Note: the PDK is modified. The flow below ran on ASAP7 with modified .lib files, in which the cells' delays, pin capacitances and power were randomly rescaled. The results are therefore not those of the original ASAP7. The other PDK files (.lef, .gds, wire RC) are unchanged.

===== src/rtl/vector_pkg.sv =====
// -----------------------------------------------------------------------------
// vector_pkg
// Shared definitions for the vector dispatch block:
//   FP_W       - width of one floating-point element (32)
//   state_e    - dispatch FSM states (IDLE / RUN / DONE)
//   is_fp_zero - true for +0.0 and -0.0 (sign bit ignored)
// -----------------------------------------------------------------------------
package vector_pkg;

    localparam int FP_W = 32;

    typedef enum logic [1:0] {
        IDLE = 2'd0,
        RUN  = 2'd1,
        DONE = 2'd2
    } state_e;

    // Both signed zeros count as zero, so only the magnitude bits are tested.
    function automatic logic is_fp_zero(input logic [FP_W-1:0] x);
        return (x[FP_W-2:0] == '0);
    endfunction

endpackage


===== src/rtl/vector_elem_sel.sv =====
// -----------------------------------------------------------------------------
// vector_elem_sel
// Purely combinational element picker: returns element idx of a packed vector.
// Ports:
//   vec  [FP_W*VLEN-1:0] in  packed vector, element i = vec[FP_W*i +: FP_W]
//   idx  [IDX_W-1:0]     in  element index
//   elem [FP_W-1:0]      out selected element (0 for an out-of-range index)
// -----------------------------------------------------------------------------
module vector_elem_sel
    import vector_pkg::*;
#(
    parameter  int VLEN  = 4,
    localparam int IDX_W = (VLEN > 1) ? $clog2(VLEN) : 1
) (
    input  logic [FP_W*VLEN-1:0] vec,
    input  logic [IDX_W-1:0]     idx,
    output logic [FP_W-1:0]      elem
);

    // Loop-based mux keeps indices that exceed VLEN-1 (non power-of-two VLEN)
    // well defined.
    always_comb begin
        elem = '0;
        for (int i = 0; i < VLEN; i++) begin
            if (idx == IDX_W'(i)) begin
                elem = vec[FP_W*i +: FP_W];
            end
        end
    end

endmodule


===== src/rtl/vector_dispatch_ctrl.sv =====
// -----------------------------------------------------------------------------
// vector_dispatch_ctrl
// Captures a packed vector of VLEN FP32 elements on start and streams it out
// one element per beat over a valid/ready interface, then pulses done.
//
// Handshake: a beat transfers on a rising edge where out_valid & out_ready are
// both high. out_valid never depends on out_ready, and while out_valid is high
// without a transfer, out_data/out_idx/out_last stay stable.
//
// Ports:
//   clk        in   clock, all state on the rising edge
//   rst_n      in   asynchronous active-low reset
//   start      in   dispatch request, only looked at in IDLE
//   abort      in   synchronous cancel while in RUN (wins over a transfer)
//   vec        in   packed vector, element i = vec[32*i +: 32]
//   busy       out  high in RUN and DONE
//   done       out  one-cycle pulse after the final beat
//   out_data   out  current element
//   out_idx    out  index of out_data within the vector
//   out_valid  out  beat valid
//   out_ready  in   downstream accepts the beat
//   out_last   out  current beat is the final one
//   state_dbg  out  raw FSM state for observation
//
// Build option: define VECTOR_DISPATCH_SKIP_ZERO_EN to skip +0/-0 elements
// (one idle cycle per skipped element, out_last on the last nonzero element).
// -----------------------------------------------------------------------------
module vector_dispatch_ctrl
    import vector_pkg::*;
#(
    parameter  int VLEN  = 4,
    localparam int IDX_W = (VLEN > 1) ? $clog2(VLEN) : 1
) (
    input  logic                 clk,
    input  logic                 rst_n,
    input  logic                 start,
    input  logic                 abort,
    input  logic [FP_W*VLEN-1:0] vec,
    output logic                 busy,
    output logic                 done,
    output logic [FP_W-1:0]      out_data,
    output logic [IDX_W-1:0]     out_idx,
    output logic                 out_valid,
    input  logic                 out_ready,
    output logic                 out_last,
    output logic [1:0]           state_dbg
);

    localparam logic [1:0] ST_IDLE = IDLE;
    localparam logic [1:0] ST_RUN  = RUN;
    localparam logic [1:0] ST_DONE = DONE;

    logic [1:0]           state;
    logic [IDX_W-1:0]     idx;
    logic [FP_W*VLEN-1:0] captured;
    logic [FP_W-1:0]      elem;
    logic                 run_st;
    logic                 fire;

    vector_elem_sel #(.VLEN(VLEN)) u_elem_sel (
        .vec  (captured),
        .idx  (idx),
        .elem (elem)
    );

    assign run_st = (state == ST_RUN);

`ifdef VECTOR_DISPATCH_SKIP_ZERO_EN
    logic elem_zero;
    logic more_above;

    assign elem_zero = is_fp_zero(elem);

    // Lookahead: is there any nonzero element at an index above idx?
    always_comb begin
        more_above = 1'b0;
        for (int i = 0; i < VLEN; i++) begin
            if ((i > int'(idx)) && !is_fp_zero(captured[FP_W*i +: FP_W])) begin
                more_above = 1'b1;
            end
        end
    end

    assign out_valid = run_st & ~elem_zero;
    assign out_last  = run_st & ~elem_zero & ~more_above;
`else
    assign out_valid = run_st;
    assign out_last  = run_st & (idx == IDX_W'(VLEN - 1));
`endif

    assign fire      = out_valid & out_ready;
    assign out_data  = elem;
    assign out_idx   = idx;
    assign busy      = (state == ST_RUN) | (state == ST_DONE);
    assign done      = (state == ST_DONE);
    assign state_dbg = state;

    always_ff @(posedge clk or negedge rst_n) begin
        if (!rst_n) begin
            state    <= ST_IDLE;
            idx      <= '0;
            captured <= '0;
        end else begin
            case (state)
                ST_IDLE: begin
                    if (start) begin
                        captured <= vec;
                        idx      <= '0;
                        state    <= ST_RUN;
                    end
                end
                ST_RUN: begin
                    if (abort) begin
                        idx   <= '0;
                        state <= ST_IDLE;
                    end else if (fire) begin
                        if (out_last) begin
                            state <= ST_DONE;
                        end else begin
                            idx <= idx + IDX_W'(1);
                        end
                    end
`ifdef VECTOR_DISPATCH_SKIP_ZERO_EN
                    else if (elem_zero) begin
                        // Skipped element: move on, or finish if nothing
                        // nonzero remains (covers the all-zero vector).
                        if (more_above) begin
                            idx <= idx + IDX_W'(1);
                        end else begin
                            state <= ST_DONE;
                        end
                    end
`endif
                end
                ST_DONE: begin
                    idx   <= '0;
                    state <= ST_IDLE;
                end
                default: begin
                    idx   <= '0;
                    state <= ST_IDLE;
                end
            endcase
        end
    end

endmodule


===== config.mk =====
export PLATFORM = asap7
export DESIGN_NAME = vector_dispatch_ctrl
export DESIGN_NICKNAME = d
export VERILOG_FILES = /design/src/rtl/vector_pkg.sv /design/src/rtl/vector_elem_sel.sv /design/src/rtl/vector_dispatch_ctrl.sv
export SDC_FILE = /design/constraint.sdc
export NUM_CORES = 1
export LEC_CHECK = 0
export ABC_CLOCK_PERIOD_IN_PS = 462
export BC_NLDM_LIB_FILES = /design/modified/asap7sc7p5t_AO_RVT_FF_nldm_211120.lib /design/modified/asap7sc7p5t_INVBUF_RVT_FF_nldm_220122.lib /design/modified/asap7sc7p5t_OA_RVT_FF_nldm_211120.lib /design/modified/asap7sc7p5t_SIMPLE_RVT_FF_nldm_211120.lib /design/modified/asap7sc7p5t_SEQ_RVT_FF_nldm_220123.lib
export BUFFER_PORTS_ARGS = -buffer_cell BUFx2_ASAP7_75t_R
export CAP_MARGIN = 5
export CORE_UTILIZATION = 50
export CORNER = BC
export DETAILED_ROUTE_END_ITERATION = 10
export GPL_ROUTABILITY_DRIVEN = 0
export PLACE_DENSITY = 0.75
export SLEW_MARGIN = 30
export SYNTH_ARGS = -nofsm -noshare
export SYNTH_HDL_FRONTEND = slang
export SYNTH_SLANG_ARGS = --single-unit

===== constraint.sdc =====
# times in ps, capacitances in fF
create_clock -name clk -period 462 [get_ports clk]
set_input_delay 92.4 -clock clk [delete_from_list [all_inputs] [get_ports clk]]
set_output_delay 92.4 -clock clk [all_outputs]
set_load 0.5 [all_outputs]

===== asap7_excerpts/config.mk =====
# Excerpt of asap7/config.mk
# A value set with ?= is a default, which the design's own settings replace.
export DONT_USE_CELLS          = *x1p*_ASAP7* *xp*_ASAP7*
export DONT_USE_CELLS          += SDF* ICG*
export IO_PLACER_H             ?= M4
export IO_PLACER_V             ?= M5
export PLACE_DENSITY ?= 0.60
export MIN_ROUTING_LAYER       ?= M2
export MIN_CLK_ROUTING_LAYER   ?= M4
export MAX_ROUTING_LAYER       ?= M7

===== asap7_excerpts/tech.lef =====
# Excerpt of asap7/lef/asap7_tech_1x_201209.lef
LAYER M2
  TYPE ROUTING ;
  DIRECTION HORIZONTAL ;
  WIDTH 0.018 ;
  PITCH 0.045 0.036 ;
END M2
LAYER M3
  TYPE ROUTING ;
  DIRECTION VERTICAL ;
  PITCH 0.036 ;
  WIDTH 0.018 ;
END M3
LAYER M4
  TYPE ROUTING ;
  DIRECTION HORIZONTAL ;
  PITCH 0.048 ;
  WIDTH 0.024 ;
END M4
LAYER M5
  TYPE ROUTING ;
  DIRECTION VERTICAL ;
  PITCH 0.048 ;
  WIDTH 0.024 ;
END M5
LAYER M6
  TYPE ROUTING ;
  DIRECTION HORIZONTAL ;
  PITCH 0.064 ;
  WIDTH 0.032 ;
END M6
LAYER M7
  TYPE ROUTING ;
  DIRECTION VERTICAL ;
  PITCH 0.064 ;
  WIDTH 0.032 ;
  TYPE ROUTING ;
  DIRECTION VERTICAL ;
END M7
# Excerpt of asap7/lef/asap7sc7p5t_28_R_1x_220121a.lef
SITE asap7sc7p5t
  CLASS CORE ;
  SIZE 0.054 BY 0.270 ;
END asap7sc7p5t

===== asap7_excerpts/setRC.tcl =====
# Excerpt of asap7/setRC.tcl
# kohm/um and fF/um, for estimates until the routed wires are extracted.
set_layer_rc -layer M2 -resistance 4.62311E-02 -capacitance 1.84542E-01
set_layer_rc -layer M3 -resistance 3.63251E-02 -capacitance 1.53955E-01
set_layer_rc -layer M4 -resistance 2.03083E-02 -capacitance 1.89434E-01
set_layer_rc -layer M5 -resistance 1.93005E-02 -capacitance 1.71593E-01
set_layer_rc -layer M6 -resistance 1.18619E-02 -capacitance 1.76146E-01
set_layer_rc -layer M7 -resistance 1.25311E-02 -capacitance 1.47030E-01
set_wire_rc -signal -resistance 3.23151E-02 -capacitance 1.73323E-01
set_wire_rc -clock -resistance 5.13971E-02 -capacitance 1.44549E-01

===== asap7_excerpts/modified/cells.lib =====
/* Modified .lib (not the original ASAP7 values) */
/* Excerpt of the modified library that the flow read. It holds, for a selection of cell families,
   the type with the most total area after synthesis. It also covers part of the worst setup path
   after layout. Some of that path's arcs have their delay table, with only the index points near
   the path's slews and loads. Of an arc's conditions, only those that set its delay on the path are
   kept. Further tables are examples, with their first few index points only. Units and nominal
   conditions, the same in each file, are given once. Other cells, attributes and tables are
   omitted. */
/* /design/modified/asap7sc7p5t_AO_RVT_FF_nldm_211120.lib (modified) */
library (asap7sc7p5t_AO_RVT_FF_nldm_211120) {
  delay_model : table_lookup;
  capacitive_load_unit (1,ff);
  leakage_power_unit : "1pW";
  time_unit : "1ps";
  voltage_unit : "1V";
  nom_voltage : 0.77;
  lu_table_template (delay_template_7x7_x1) {
    variable_1 : input_net_transition;
    variable_2 : total_output_net_capacitance;
  }
  power_lut_template (power_template_7x7_x1) {
    variable_1 : input_transition_time;
    variable_2 : total_output_net_capacitance;
  }
  cell (AO21x1_ASAP7_75t_R) {
    area : 0.08748;
    leakage_power () {
      value : 53.3098;
    }
    pin (Y) {
      direction : output;
      function : "(A1 * A2) + (B)";
      max_capacitance : 46.08;
      timing () {
        related_pin : "B";
        timing_sense : positive_unate;
        timing_type : combinational;
        when : "(!A1 * A2)";
        cell_fall (delay_template_7x7_x1) {
          index_1 ("10, 20");
          index_2 ("0.72, 1.44");
          values ( \
            "25.4391, 28.8909", \
            "28.7391, 32.2252" \
          );
        }
      }
      internal_power () {
        related_pin : "B";
        when : "(!A1 * !A2)";
        rise_power (power_template_7x7_x1) {
          index_1 ("5, 10, 20");
          index_2 ("0.72, 1.44");
          values ( \
            "0.144493, 0.151291", \
            "0.137555, 0.143149", \
            "0.133493, 0.138563" \
          );
        }
      }
    }
    pin (A1) {
      direction : input;
      capacitance : 0.75641;
      rise_capacitance : 0.75641;
      fall_capacitance : 0.746148;
    }
    pin (A2) {
      direction : input;
      capacitance : 0.773691;
      rise_capacitance : 0.773691;
      fall_capacitance : 0.773481;
    }
    pin (B) {
      direction : input;
      capacitance : 0.774045;
      rise_capacitance : 0.764718;
      fall_capacitance : 0.774045;
    }
  }
}
/* /design/modified/asap7sc7p5t_INVBUF_RVT_FF_nldm_220122.lib (modified) */
library (asap7sc7p5t_INVBUF_RVT_FF_nldm_211120) {
  lu_table_template (delay_template_7x7_x1) {
    variable_1 : input_net_transition;
    variable_2 : total_output_net_capacitance;
  }
  cell (BUFx12f_ASAP7_75t_R) {
    area : 0.26244;
    leakage_power () {
      value : 250.493;
    }
    pin (Y) {
      direction : output;
      function : "A";
      max_capacitance : 368.64;
      timing () {
        related_pin : "A";
        timing_sense : positive_unate;
        timing_type : combinational;
        cell_rise (delay_template_7x7_x1) {
          index_1 ("20, 40, 80");
          index_2 ("11.52, 23.04");
          values ( \
            "29.6604, 35.0796", \
            "35.4416, 40.9522", \
            "42.9957, 48.5834" \
          );
        }
      }
    }
    pin (A) {
      direction : input;
      capacitance : 3.04405;
      rise_capacitance : 3.04405;
      fall_capacitance : 3.03838;
    }
  }
  cell (BUFx2_ASAP7_75t_R) {
    area : 0.0729;
    pin (Y) {
      direction : output;
      function : "A";
      max_capacitance : 92.16;
      timing () {
        related_pin : "A";
        timing_sense : positive_unate;
        timing_type : combinational;
        cell_fall (delay_template_7x7_x1) {
          index_1 ("10, 20");
          index_2 ("1.44, 2.88");
          values ( \
            "25.2554, 28.9718", \
            "30.5064, 34.2374" \
          );
        }
      }
    }
    pin (A) {
      direction : input;
      capacitance : 0.675139;
      rise_capacitance : 0.675139;
      fall_capacitance : 0.674746;
    }
  }
  cell (BUFx6f_ASAP7_75t_R) {
    area : 0.1458;
    pin (Y) {
      direction : output;
      function : "A";
      max_capacitance : 184.32;
      timing () {
        related_pin : "A";
        timing_sense : positive_unate;
        timing_type : combinational;
        cell_rise (delay_template_7x7_x1) {
          index_1 ("40, 80");
          index_2 ("5.76, 11.52, 23.04");
          values ( \
            "34.4756, 39.5121, 48.6241", \
            "42.2181, 47.4227, 56.549" \
          );
        }
      }
    }
    pin (A) {
      direction : input;
      capacitance : 1.5598;
      rise_capacitance : 1.5598;
      fall_capacitance : 1.55566;
    }
  }
  cell (INVx1_ASAP7_75t_R) {
    area : 0.04374;
    leakage_power () {
      value : 14.3511;
    }
    pin (Y) {
      direction : output;
      function : "!A";
      max_capacitance : 46.08;
      timing () {
        related_pin : "A";
        timing_sense : negative_unate;
        timing_type : combinational;
        cell_rise (delay_template_7x7_x1) {
          index_1 ("5, 10, 20");
          index_2 ("0.72, 1.44, 2.88");
          values ( \
            "6.84692, 9.45037, 14.5483", \
            "8.79538, 11.6673, 16.7423", \
            "11.5528, 15.3676, 21.3788" \
          );
        }
      }
    }
    pin (A) {
      direction : input;
      capacitance : 0.683716;
      rise_capacitance : 0.683678;
      fall_capacitance : 0.683716;
    }
  }
}
/* /design/modified/asap7sc7p5t_OA_RVT_FF_nldm_211120.lib (modified) */
library (asap7sc7p5t_OA_RVT_FF_nldm_211120) {
  lu_table_template (delay_template_7x7_x1) {
    variable_1 : input_net_transition;
    variable_2 : total_output_net_capacitance;
  }
  cell (OA211x2_ASAP7_75t_R) {
    area : 0.11664;
    leakage_power () {
      value : 62.6259;
    }
    pin (Y) {
      direction : output;
      function : "(A1 * B * C) + (A2 * B * C)";
      max_capacitance : 92.16;
      timing () {
        related_pin : "B";
        timing_sense : positive_unate;
        timing_type : combinational;
        when : "(A1 * A2 * C)";
        cell_fall (delay_template_7x7_x1) {
          index_1 ("10, 20");
          index_2 ("1.44, 2.88");
          values ( \
            "46.9773, 51.9521", \
            "52.3882, 57.3701" \
          );
        }
      }
    }
    pin (A1) {
      direction : input;
      capacitance : 0.546578;
      rise_capacitance : 0.542005;
      fall_capacitance : 0.546578;
    }
    pin (A2) {
      direction : input;
      capacitance : 0.576123;
      rise_capacitance : 0.575768;
      fall_capacitance : 0.576123;
    }
    pin (B) {
      direction : input;
      capacitance : 0.441387;
      rise_capacitance : 0.441387;
      fall_capacitance : 0.434594;
    }
    pin (C) {
      direction : input;
      capacitance : 0.451734;
      rise_capacitance : 0.451734;
      fall_capacitance : 0.443533;
    }
  }
}
/* /design/modified/asap7sc7p5t_SIMPLE_RVT_FF_nldm_211120.lib (modified) */
library (asap7sc7p5t_SIMPLE_RVT_FF_nldm_250407) {
  lu_table_template (delay_template_7x7) {
    variable_1 : input_net_transition;
    variable_2 : total_output_net_capacitance;
  }
  power_lut_template (power_template_7x7) {
    variable_1 : input_transition_time;
    variable_2 : total_output_net_capacitance;
  }
  cell (AND2x2_ASAP7_75t_R) {
    area : 0.08748;
    cell_leakage_power : 65.8004;
    leakage_power () {
      value : 65.8004;
    }
    pin (Y) {
      direction : output;
      function : "(A * B)";
      max_capacitance : 92.16;
      timing () {
        related_pin : "A";
        timing_sense : positive_unate;
        timing_type : combinational;
        cell_rise (delay_template_7x7) {
          index_1 ("5, 10, 20");
          index_2 ("1.44, 2.88");
          values ( \
            "26.5342, 31.0777", \
            "28.3053, 32.8444", \
            "31.4661, 36.0293" \
          );
        }
      }
    }
    pin (A) {
      direction : input;
      capacitance : 0.588148;
      rise_capacitance : 0.588148;
      fall_capacitance : 0.576405;
    }
    pin (B) {
      direction : input;
      capacitance : 0.600091;
      rise_capacitance : 0.599185;
      fall_capacitance : 0.600091;
    }
  }
  cell (NAND2x1_ASAP7_75t_R) {
    area : 0.08748;
    cell_leakage_power : 46.0044;
    leakage_power () {
      value : 46.0044;
    }
    pin (Y) {
      direction : output;
      function : "(!A) + (!B)";
      max_capacitance : 46.08;
      timing () {
        related_pin : "A";
        timing_sense : negative_unate;
        timing_type : combinational;
        cell_fall (delay_template_7x7) {
          index_1 ("20, 40");
          index_2 ("0.72, 1.44");
          values ( \
            "11.1418, 13.9463", \
            "13.0585, 16.6313" \
          );
        }
      }
    }
    pin (A) {
      direction : input;
      capacitance : 1.18688;
      rise_capacitance : 1.18688;
      fall_capacitance : 1.14984;
    }
    pin (B) {
      direction : input;
      capacitance : 1.1886;
      rise_capacitance : 1.18683;
      fall_capacitance : 1.1886;
    }
  }
  cell (NOR2x1_ASAP7_75t_R) {
    area : 0.08748;
    cell_leakage_power : 22.019;
    leakage_power () {
      value : 22.019;
    }
    pin (Y) {
      direction : output;
      function : "(!A * !B)";
      max_capacitance : 46.08;
      timing () {
        related_pin : "A";
        timing_sense : negative_unate;
        timing_type : combinational;
        cell_rise (delay_template_7x7) {
          index_1 ("5, 10, 20");
          index_2 ("0.72, 1.44, 2.88");
          values ( \
            "8.51189, 10.8817, 15.5169", \
            "10.0408, 12.4863, 17.1446", \
            "12.0106, 14.9263, 20.1024" \
          );
        }
      }
      internal_power () {
        related_pin : "B";
        rise_power (power_template_7x7) {
          index_1 ("5, 10");
          index_2 ("0.72, 1.44, 2.88");
          values ( \
            "0.676021, 0.691644, 0.704209", \
            "0.658651, 0.671608, 0.688682" \
          );
        }
      }
    }
    pin (A) {
      direction : input;
      capacitance : 1.32912;
      rise_capacitance : 1.28436;
      fall_capacitance : 1.32912;
    }
    pin (B) {
      direction : input;
      capacitance : 1.34711;
      rise_capacitance : 1.34711;
      fall_capacitance : 1.34472;
    }
  }
  cell (OR2x2_ASAP7_75t_R) {
    area : 0.08748;
    cell_leakage_power : 42.7196;
    leakage_power () {
      value : 42.7196;
    }
    pin (Y) {
      direction : output;
      function : "(A) + (B)";
      max_capacitance : 92.16;
      timing () {
        related_pin : "A";
        timing_sense : positive_unate;
        timing_type : combinational;
        cell_rise (delay_template_7x7) {
          index_1 ("5, 10");
          index_2 ("1.44, 2.88");
          values ( \
            "18.426, 21.4643", \
            "20.4393, 23.4697" \
          );
        }
      }
    }
    pin (A) {
      direction : input;
      capacitance : 0.488001;
      rise_capacitance : 0.477284;
      fall_capacitance : 0.488001;
    }
    pin (B) {
      direction : input;
      capacitance : 0.486236;
      rise_capacitance : 0.486236;
      fall_capacitance : 0.48575;
    }
  }
  cell (TIEHIx1_ASAP7_75t_R) {
    area : 0.04374;
    cell_leakage_power : 0.311345;
    leakage_power () {
      value : 0.311345;
    }
    pin (H) {
      direction : output;
      function : "1";
    }
  }
}
/* /design/modified/asap7sc7p5t_SEQ_RVT_FF_nldm_220123.lib (modified) */
library (asap7sc7p5t_SEQ_RVT_FF_nldm_220123) {
  lu_table_template (delay_template_7x7) {
    variable_1 : input_net_transition;
    variable_2 : total_output_net_capacitance;
  }
  power_lut_template (passive_power_template_7x1) {
    variable_1 : input_transition_time;
  }
  cell (DFFASRHQNx1_ASAP7_75t_R) {
    area : 0.37908;
    leakage_power () {
      value : 146.817;
    }
    pin (QN) {
      direction : output;
      function : "IQN";
      max_capacitance : 46.08;
      timing () {
        related_pin : "CLK";
        timing_sense : non_unate;
        timing_type : rising_edge;
        cell_rise (delay_template_7x7) {
          index_1 ("20, 40, 80");
          index_2 ("1.44, 2.88, 5.76");
          values ( \
            "62.5929, 70.7575, 84.3081", \
            "68.0903, 76.2572, 89.8068", \
            "75.3004, 83.4623, 97.0036" \
          );
        }
      }
    }
    pin (CLK) {
      direction : input;
      capacitance : 0.538373;
      rise_capacitance : 0.538373;
      fall_capacitance : 0.538165;
      internal_power () {
        when : "(!D * !RESETN * !SETN * !QN)";
        rise_power (passive_power_template_7x1) {
          index_1 ("5, 10");
          values ( \
            "0.32112, 0.316474" \
          );
        }
      }
    }
    pin (D) {
      direction : input;
      capacitance : 0.667069;
      rise_capacitance : 0.667069;
      fall_capacitance : 0.663947;
    }
    pin (RESETN) {
      direction : input;
      capacitance : 0.859113;
      rise_capacitance : 0.859113;
      fall_capacitance : 0.856324;
    }
    pin (SETN) {
      direction : input;
      capacitance : 1.24597;
      rise_capacitance : 1.24346;
      fall_capacitance : 1.24597;
    }
    ff (IQN,IQNN) {
      clear : "!SETN";
      clocked_on : "CLK";
      next_state : "!D";
      preset : "!RESETN";
    }
  }
}

The following results are with the modified .lib, not the original.
## After elaboration in Yosys (flattened, before gate mapping)

Cells that the tools add are included.

- $add $sub $neg: 1
- Equal/unequal tests: 9
- Muxes and demuxes: 14
- Bitwise operators: 3
- Reduce and logical (&&, ||, !) cells: 5

Operators by type and width:

| kind | count |
|---|---|
| 32-bit 2-to-1 mux | 4 |
| 2-bit 2-to-1 mux | 8 |
| 2-bit case mux with 2 select lines | 2 |
| 2-bit == test (second input constant) | 3 |
| 3-bit by 2-bit inequality test with 1-bit output (second input constant) | 2 |
| 3-bit AND reduction | 2 |
| 2-bit by 1-bit == test with 1-bit output (second input constant) | 2 |
| 2-bit logical NOT | 2 |
| 3-bit inequality test (second input constant) | 1 |
| 2-bit by 1-bit adder with 2-bit output (second input constant) | 1 |
| 1-bit bitwise AND | 2 |
| 2-bit inequality test (second input constant) | 1 |
| 2-bit AND reduction | 1 |
| 1-bit OR | 1 |

- Flip-flop bits (word level): 132
- Bits of input ports: 133
- Output and inout bits: 40
- Word-level logic and storage cells: 35

## Longest topological paths before layout

- Depth after elaboration: 6
- Gate-level depth with buffers: 6
- Mapped depth without buffers: 3

## By module

A second synthesis with hierarchy kept.

- Cell total of the unflattened synthesis: 817
- Area total of the unflattened synthesis: 105.778 µm²

Modules (own cells, without submodules):

| module | times used | cells an instance | area each (µm²) | seq. area each (µm²) |
|---|---|---|---|---|
| vector_dispatch_ctrl | 1 | 572 | 85.001 | 50.039 |
| vector_elem_sel | 1 | 245 | 20.776 | 0.000 |

## Least setup slack after synthesis

Ideal clock, no wire load.

- Path kind: reg2out
- Start: register idx[0], in the netlist out_idx[0]
- End: output out_data[14]
- Arrival time: 250.6 ps
- Data required time: 369.6 ps
- Slack: 119.0 ps
- Stages on the path, launching flop included: 6
- Path buffers: 3
- Cells stage by stage: DFFASRHQNx1 -> BUFx3 -> BUFx4f -> BUFx2 -> OA211x2 -> AO21x1

- Cells in the longest elaborated chain, start to end: 5
- Elaborated cells between the ends (all ways): 8
- Classes of those cells: 3 x eq/ne; 4 x mux; 1 x reduce/logical

Ends and longest elaborated chain:

| item | line | source |
|---|---|---|
| start, declared | vector_dispatch_ctrl.sv:54 | `logic [IDX_W-1:0] idx;` |
| start signal, assigned | vector_dispatch_ctrl.sv:120 | `idx <= idx + IDX_W'(1);` |
| 2-bit logical NOT | vector_elem_sel.sv:25 | `if (idx == IDX_W'(i)) begin` |
| 32-bit 2-to-1 mux (3 in a row) | vector_elem_sel.sv:25 |  |
| 32-bit 2-to-1 mux (*) | vector_elem_sel.sv:25 |  |
| end, declared | vector_dispatch_ctrl.sv:41 | `output logic [FP_W-1:0] out_data,` |

Mark *: on every way between the ends. The rest lies on a longest branch, timed or not.

## Worst setup path after layout

- Start: register idx[0], in the netlist out_idx[0]
- End: output out_data[10]

The elaborated chain is that of the path after synthesis.

## Use of the excerpt's cells after synthesis

Instances and area:

| cell type | count | total area (µm²) |
|---|---|---|
| DFFASRHQNx1 | 132 | 50.039 |
| AO21x1 | 131 | 11.460 |
| NOR2x1 | 128 | 11.197 |
| OA211x2 | 34 | 3.966 |
| BUFx12f | 13 | 3.412 |
| NAND2x1 | 34 | 2.974 |
| OR2x2 | 34 | 2.974 |
| INVx1 | 38 | 1.662 |
| BUFx2 | 18 | 1.312 |
| BUFx6f | 3 | 0.437 |
| AND2x2 | 3 | 0.262 |
| TIEHIx1 | 1 | 0.044 |
| types not in the excerpt (10) | 86 | 9.156 |
| all cells | 655 | 98.896 |

## Slew, load and delay along the final worst setup path

Loads are pin plus wire capacitance. Wire resistance can move a delay away from a plain table lookup.

- Path kind: reg2out
- Clock arrival at the launching flip-flop: 114.4 ps

Arc by arc:

| cell type | timing arc | transitions | input wire delay (ps) | input transition (ps) | load (fF) | cell delay (ps) | arrival at the output (ps) |
|---|---|---|---|---|---|---|---|
| DFFASRHQNx1 | CLK to QN | rise to rise | 0.0 | 21.0 | 3.32 | 73.0 | 187.5 |
| BUFx6f | A to Y | rise to rise | 0.2 | 42.5 | 10.14 | 38.4 | 226.1 |
| BUFx12f | A to Y | rise to rise | 0.7 | 25.1 | 20.78 | 33.4 | 260.2 |
| NAND2x1 | A to Y | rise to fall | 5.9 | 34.0 | 0.52 | 11.6 | 277.7 |
| OA211x2 | B to Y | fall to fall | 0.0 | 15.6 | 0.91 | 48.2 | 325.9 |
| AO21x1 | B to Y | fall to fall | 0.1 | 17.1 | 0.81 | 28.2 | 354.1 |
| BUFx2 | A to Y | fall to fall | 0.1 | 14.8 | 0.70 | 25.9 | 380.1 |

- Arrival time: 380.2 ps
- Data required time: 369.6 ps
- Slack: -10.6 ps

The following results are with the modified .lib, not the original.
==> out/summary.txt <==
Synth unique cells = 22
Final critical-path share of the clock period = 102%
Worst Tran Pin Value = 197 ps
Initial DRT Pass Iterations = 3
Cell count after synthesis = 655
Status = finished with violations
Routed via count = 7,418
Crit-path max FO = 21
Hold Crit Start = vec[81]
Worst slew margin = 38.4%
CP Data Required Time = 370 ps
Slowest-stage cell, CP = DFFASRHQNx1
Detail Route Antenna Nets = 0
Clk sinks = 132
RSZ-0062 raised after global routing = true
M4 WL = 240 um
R2R depth = 4
Max-slew violations = 0
Root buffer cell = BUFx4
Htree depth = 4
Total track usage = 10.3%
Max Fclk = 2120 MHz
Sum of buffers and inverters on the critical path = 3
Global route overflow = 0
Dpl ws = 72.7 ps
DIE WIDTH = 16.1 um
CTS tree = built
Area Growth Syn to Fin = 33.9%
Number of synthesis warnings = 1
Per-cell routed wire length = 1.82 um
Final net count = 1,206
Ports = 173
Starting Density = 51.4%
Hold Vio Cnt, Final = 0
Layout cell share with drive strength beyond 1 = 41.9%
Delay-heaviest family, CP = buffers and inverters
Syn avg cell area = 0.151 um2
Hold depth = 2
Endpoint of the worst hold path = captured[81]
Util after Layout = 68.7%
Slowest stage delay, CP = 73 ps
Post-Layout Cell Count = 1,188
RR Endpoint = captured[82]
RR Startpoint = state_dbg[0]
Number of diodes = 0
Setup crit start kind = flop
Max-cap violations = 0
Initial DRC Count = 227
Placed cell count = 1,029
Peak supply drop = 5.05 mV
R2R setup slack = 104 ps
Number of fill cells = 944
Full die area = 258 um2
Drt via density = 6.24
Multi-input logic area = 40.6 um2
DRC errors left = 0
Reg area = 50.0 um2
CP Cell Sequence = BUFx6f, BUFx12f, NAND2x1, OA211x2, AO21x1, BUFx2
HPWL Detailed = 1430 um
Failing checks = negative setup slack
Global-route wire length before repair = 3430 um
CTS Buf Count = 17
Seq cells post-synth = 132
Worst Hold Class = input port to flop
Largest net degree at the start of global routing = 57
Worst setup EP type = output pin
Final wirelength = 2170 um
Num rows = 51
Seq/Total Area, Yosys = 50.6%
Final worst setup slack = -10.6 ps
Final Setup Violations = 32
Max clock buf depth = 2
Vias in the first global route = 6,954
Critical path type = flop to output pin
Leakage = 38.1 nW
Post-Syn Area = 98.9 um2
Design Power = 1.85 mW
Crit path DAT = 380 ps
Die Height = 16.1 um
Tmin final = 473 ps
Clock Latency Late Sink = 114 ps
M3 wire length = 1030 um
Number of port buffers = 172
Pwr Density = 13,900 nW/um2
Setup Skew = 6.00 ps
Clk slew on worst S/H paths = 21 ps
WL M2 = 768 um
Core area = 193 um2
[worst max-delay path by stage]
stage,from,end,slack (ps),cells after the start
6_report,out_idx[0],out_data[10],-11,6
5_1_grt,out_idx[0],out_data[7],-24,6
4_1_cts,out_idx[0],out_data[7],-12,6
3_5_place_dp,out_idx[0],out_data[10],73,4
3_3_place_gp,out_idx[0],out_data[15],73,4
2_1_floorplan,out_idx[0],out_data[14],119,5
[cells in the final DEF, fill, tap and decap left out, types with 2 or more instances in the layout]
master	netlist	layout
AOI221x1	2	2
BUFx4	0	2
OA211x2	34	34
BUFx4f	1	2
AO21x2	30	30
AO21x1	131	131
NOR2x1	128	128
TIEHIx1	1	132
BUFx12f	13	4
BUFx10	0	17
OAI21x1	32	32
NAND2x1	34	34
BUFx2	18	272
INVx3	0	3
DFFASRHQNx1	132	132
BUFx3	15	27
AND2x2	3	3
INVx1	38	37
BUFx8	0	4
BUFx12	0	5
BUFx6f	3	13
OR2x2	34	34
[layer usage]
layer / GRT usage [%] / part of all wire (%) / vias up
M3: 19.6 / 48 / 507
M5: 4.41 / 5.8 / 0
M1: - / - / 2863
M4: 3.22 / 11 / 106
M2: 23.5 / 35 / 3942
M7: 0 / 0 / -
M6: 0 / 0 / 0
[cell usage after synthesis]
library cell / count / area share (%)
BUFx3: 15 / 1.3
OR2x2: 34 / 3.0
BUFx12f: 13 / 3.4
OR3x1: 1 / 0.088
AND2x2: 3 / 0.27
TIEHIx1: 1 / 0.044
BUFx6f: 3 / 0.44
NAND2x1: 34 / 3.0
AOI221x1: 2 / 0.41
BUFx2: 18 / 1.3
OR4x1: 1 / 0.10
AO21x2: 30 / 3.1
OA211x2: 34 / 4.0
DFFASRHQNx1: 132 / 51
INVx1: 38 / 1.7
OAI21x1: 32 / 3.8
INVx2: 1 / 0.059
AND3x1: 2 / 0.18
BUFx4f: 1 / 0.12
NOR2x1: 128 / 11
OA21x2: 1 / 0.10
AO21x1: 131 / 12
[report_power, final]
group | total [mW] | leakage, nW | internal, mW | switching, mW
sequential | 0.565 | 11.6 | 0.474 | 0.0914
clock | 0.691 | 2.53 | 0.506 | 0.185
combinational | 0.591 | 23.9 | 0.354 | 0.237
[flip-flops by register name, summed over array words and instances (netlist names)]
register,flops
captured,128
out_idx,2
state_dbg,2
[through the flow]
step	setup TNS (ps)	instance area (um2)	hold WS, ps
finish	-222	132	4.34
global placement	0	116	78.6
global route	-658	132	0.496
floorplan	0	105	68.7
detailed placement	0	116	78.5
CTS	-254	129	0.0282
[cell families after synthesis]
logic type      count (synthesis)  share of synthesized area [%]
simple gates                  203                           18.0
buf+inv                        89                           8.40
other cells                     1                         0.0442
flops                         132                           50.6
compound gates                230                           23.0
[repair_timing]
| action | CTS | global route |
|---|---|---|
| endpoints found under the hold margin | 83 | 38 |
| setup buffers | 2 | 0 |
| resized for setup | 28 | 27 |
| endpoints found under the setup margin | 32 | 33 |
| gates cloned | 4 | 0 |
| hold buffers | 83 | 38 |
| pin swaps | 0 | 3 |
[area by class of cell]
type,count,area share (%)
tie,132,4.36
sequential,132,37.8
clock buffer,28,4.06
timing repair buffer,318,19.3
multi-input combinational,433,30.7
tap,102,2.25
inverter,39,1.32
clock inverter,4,0.253
Power figures use the tool's default switching activity.
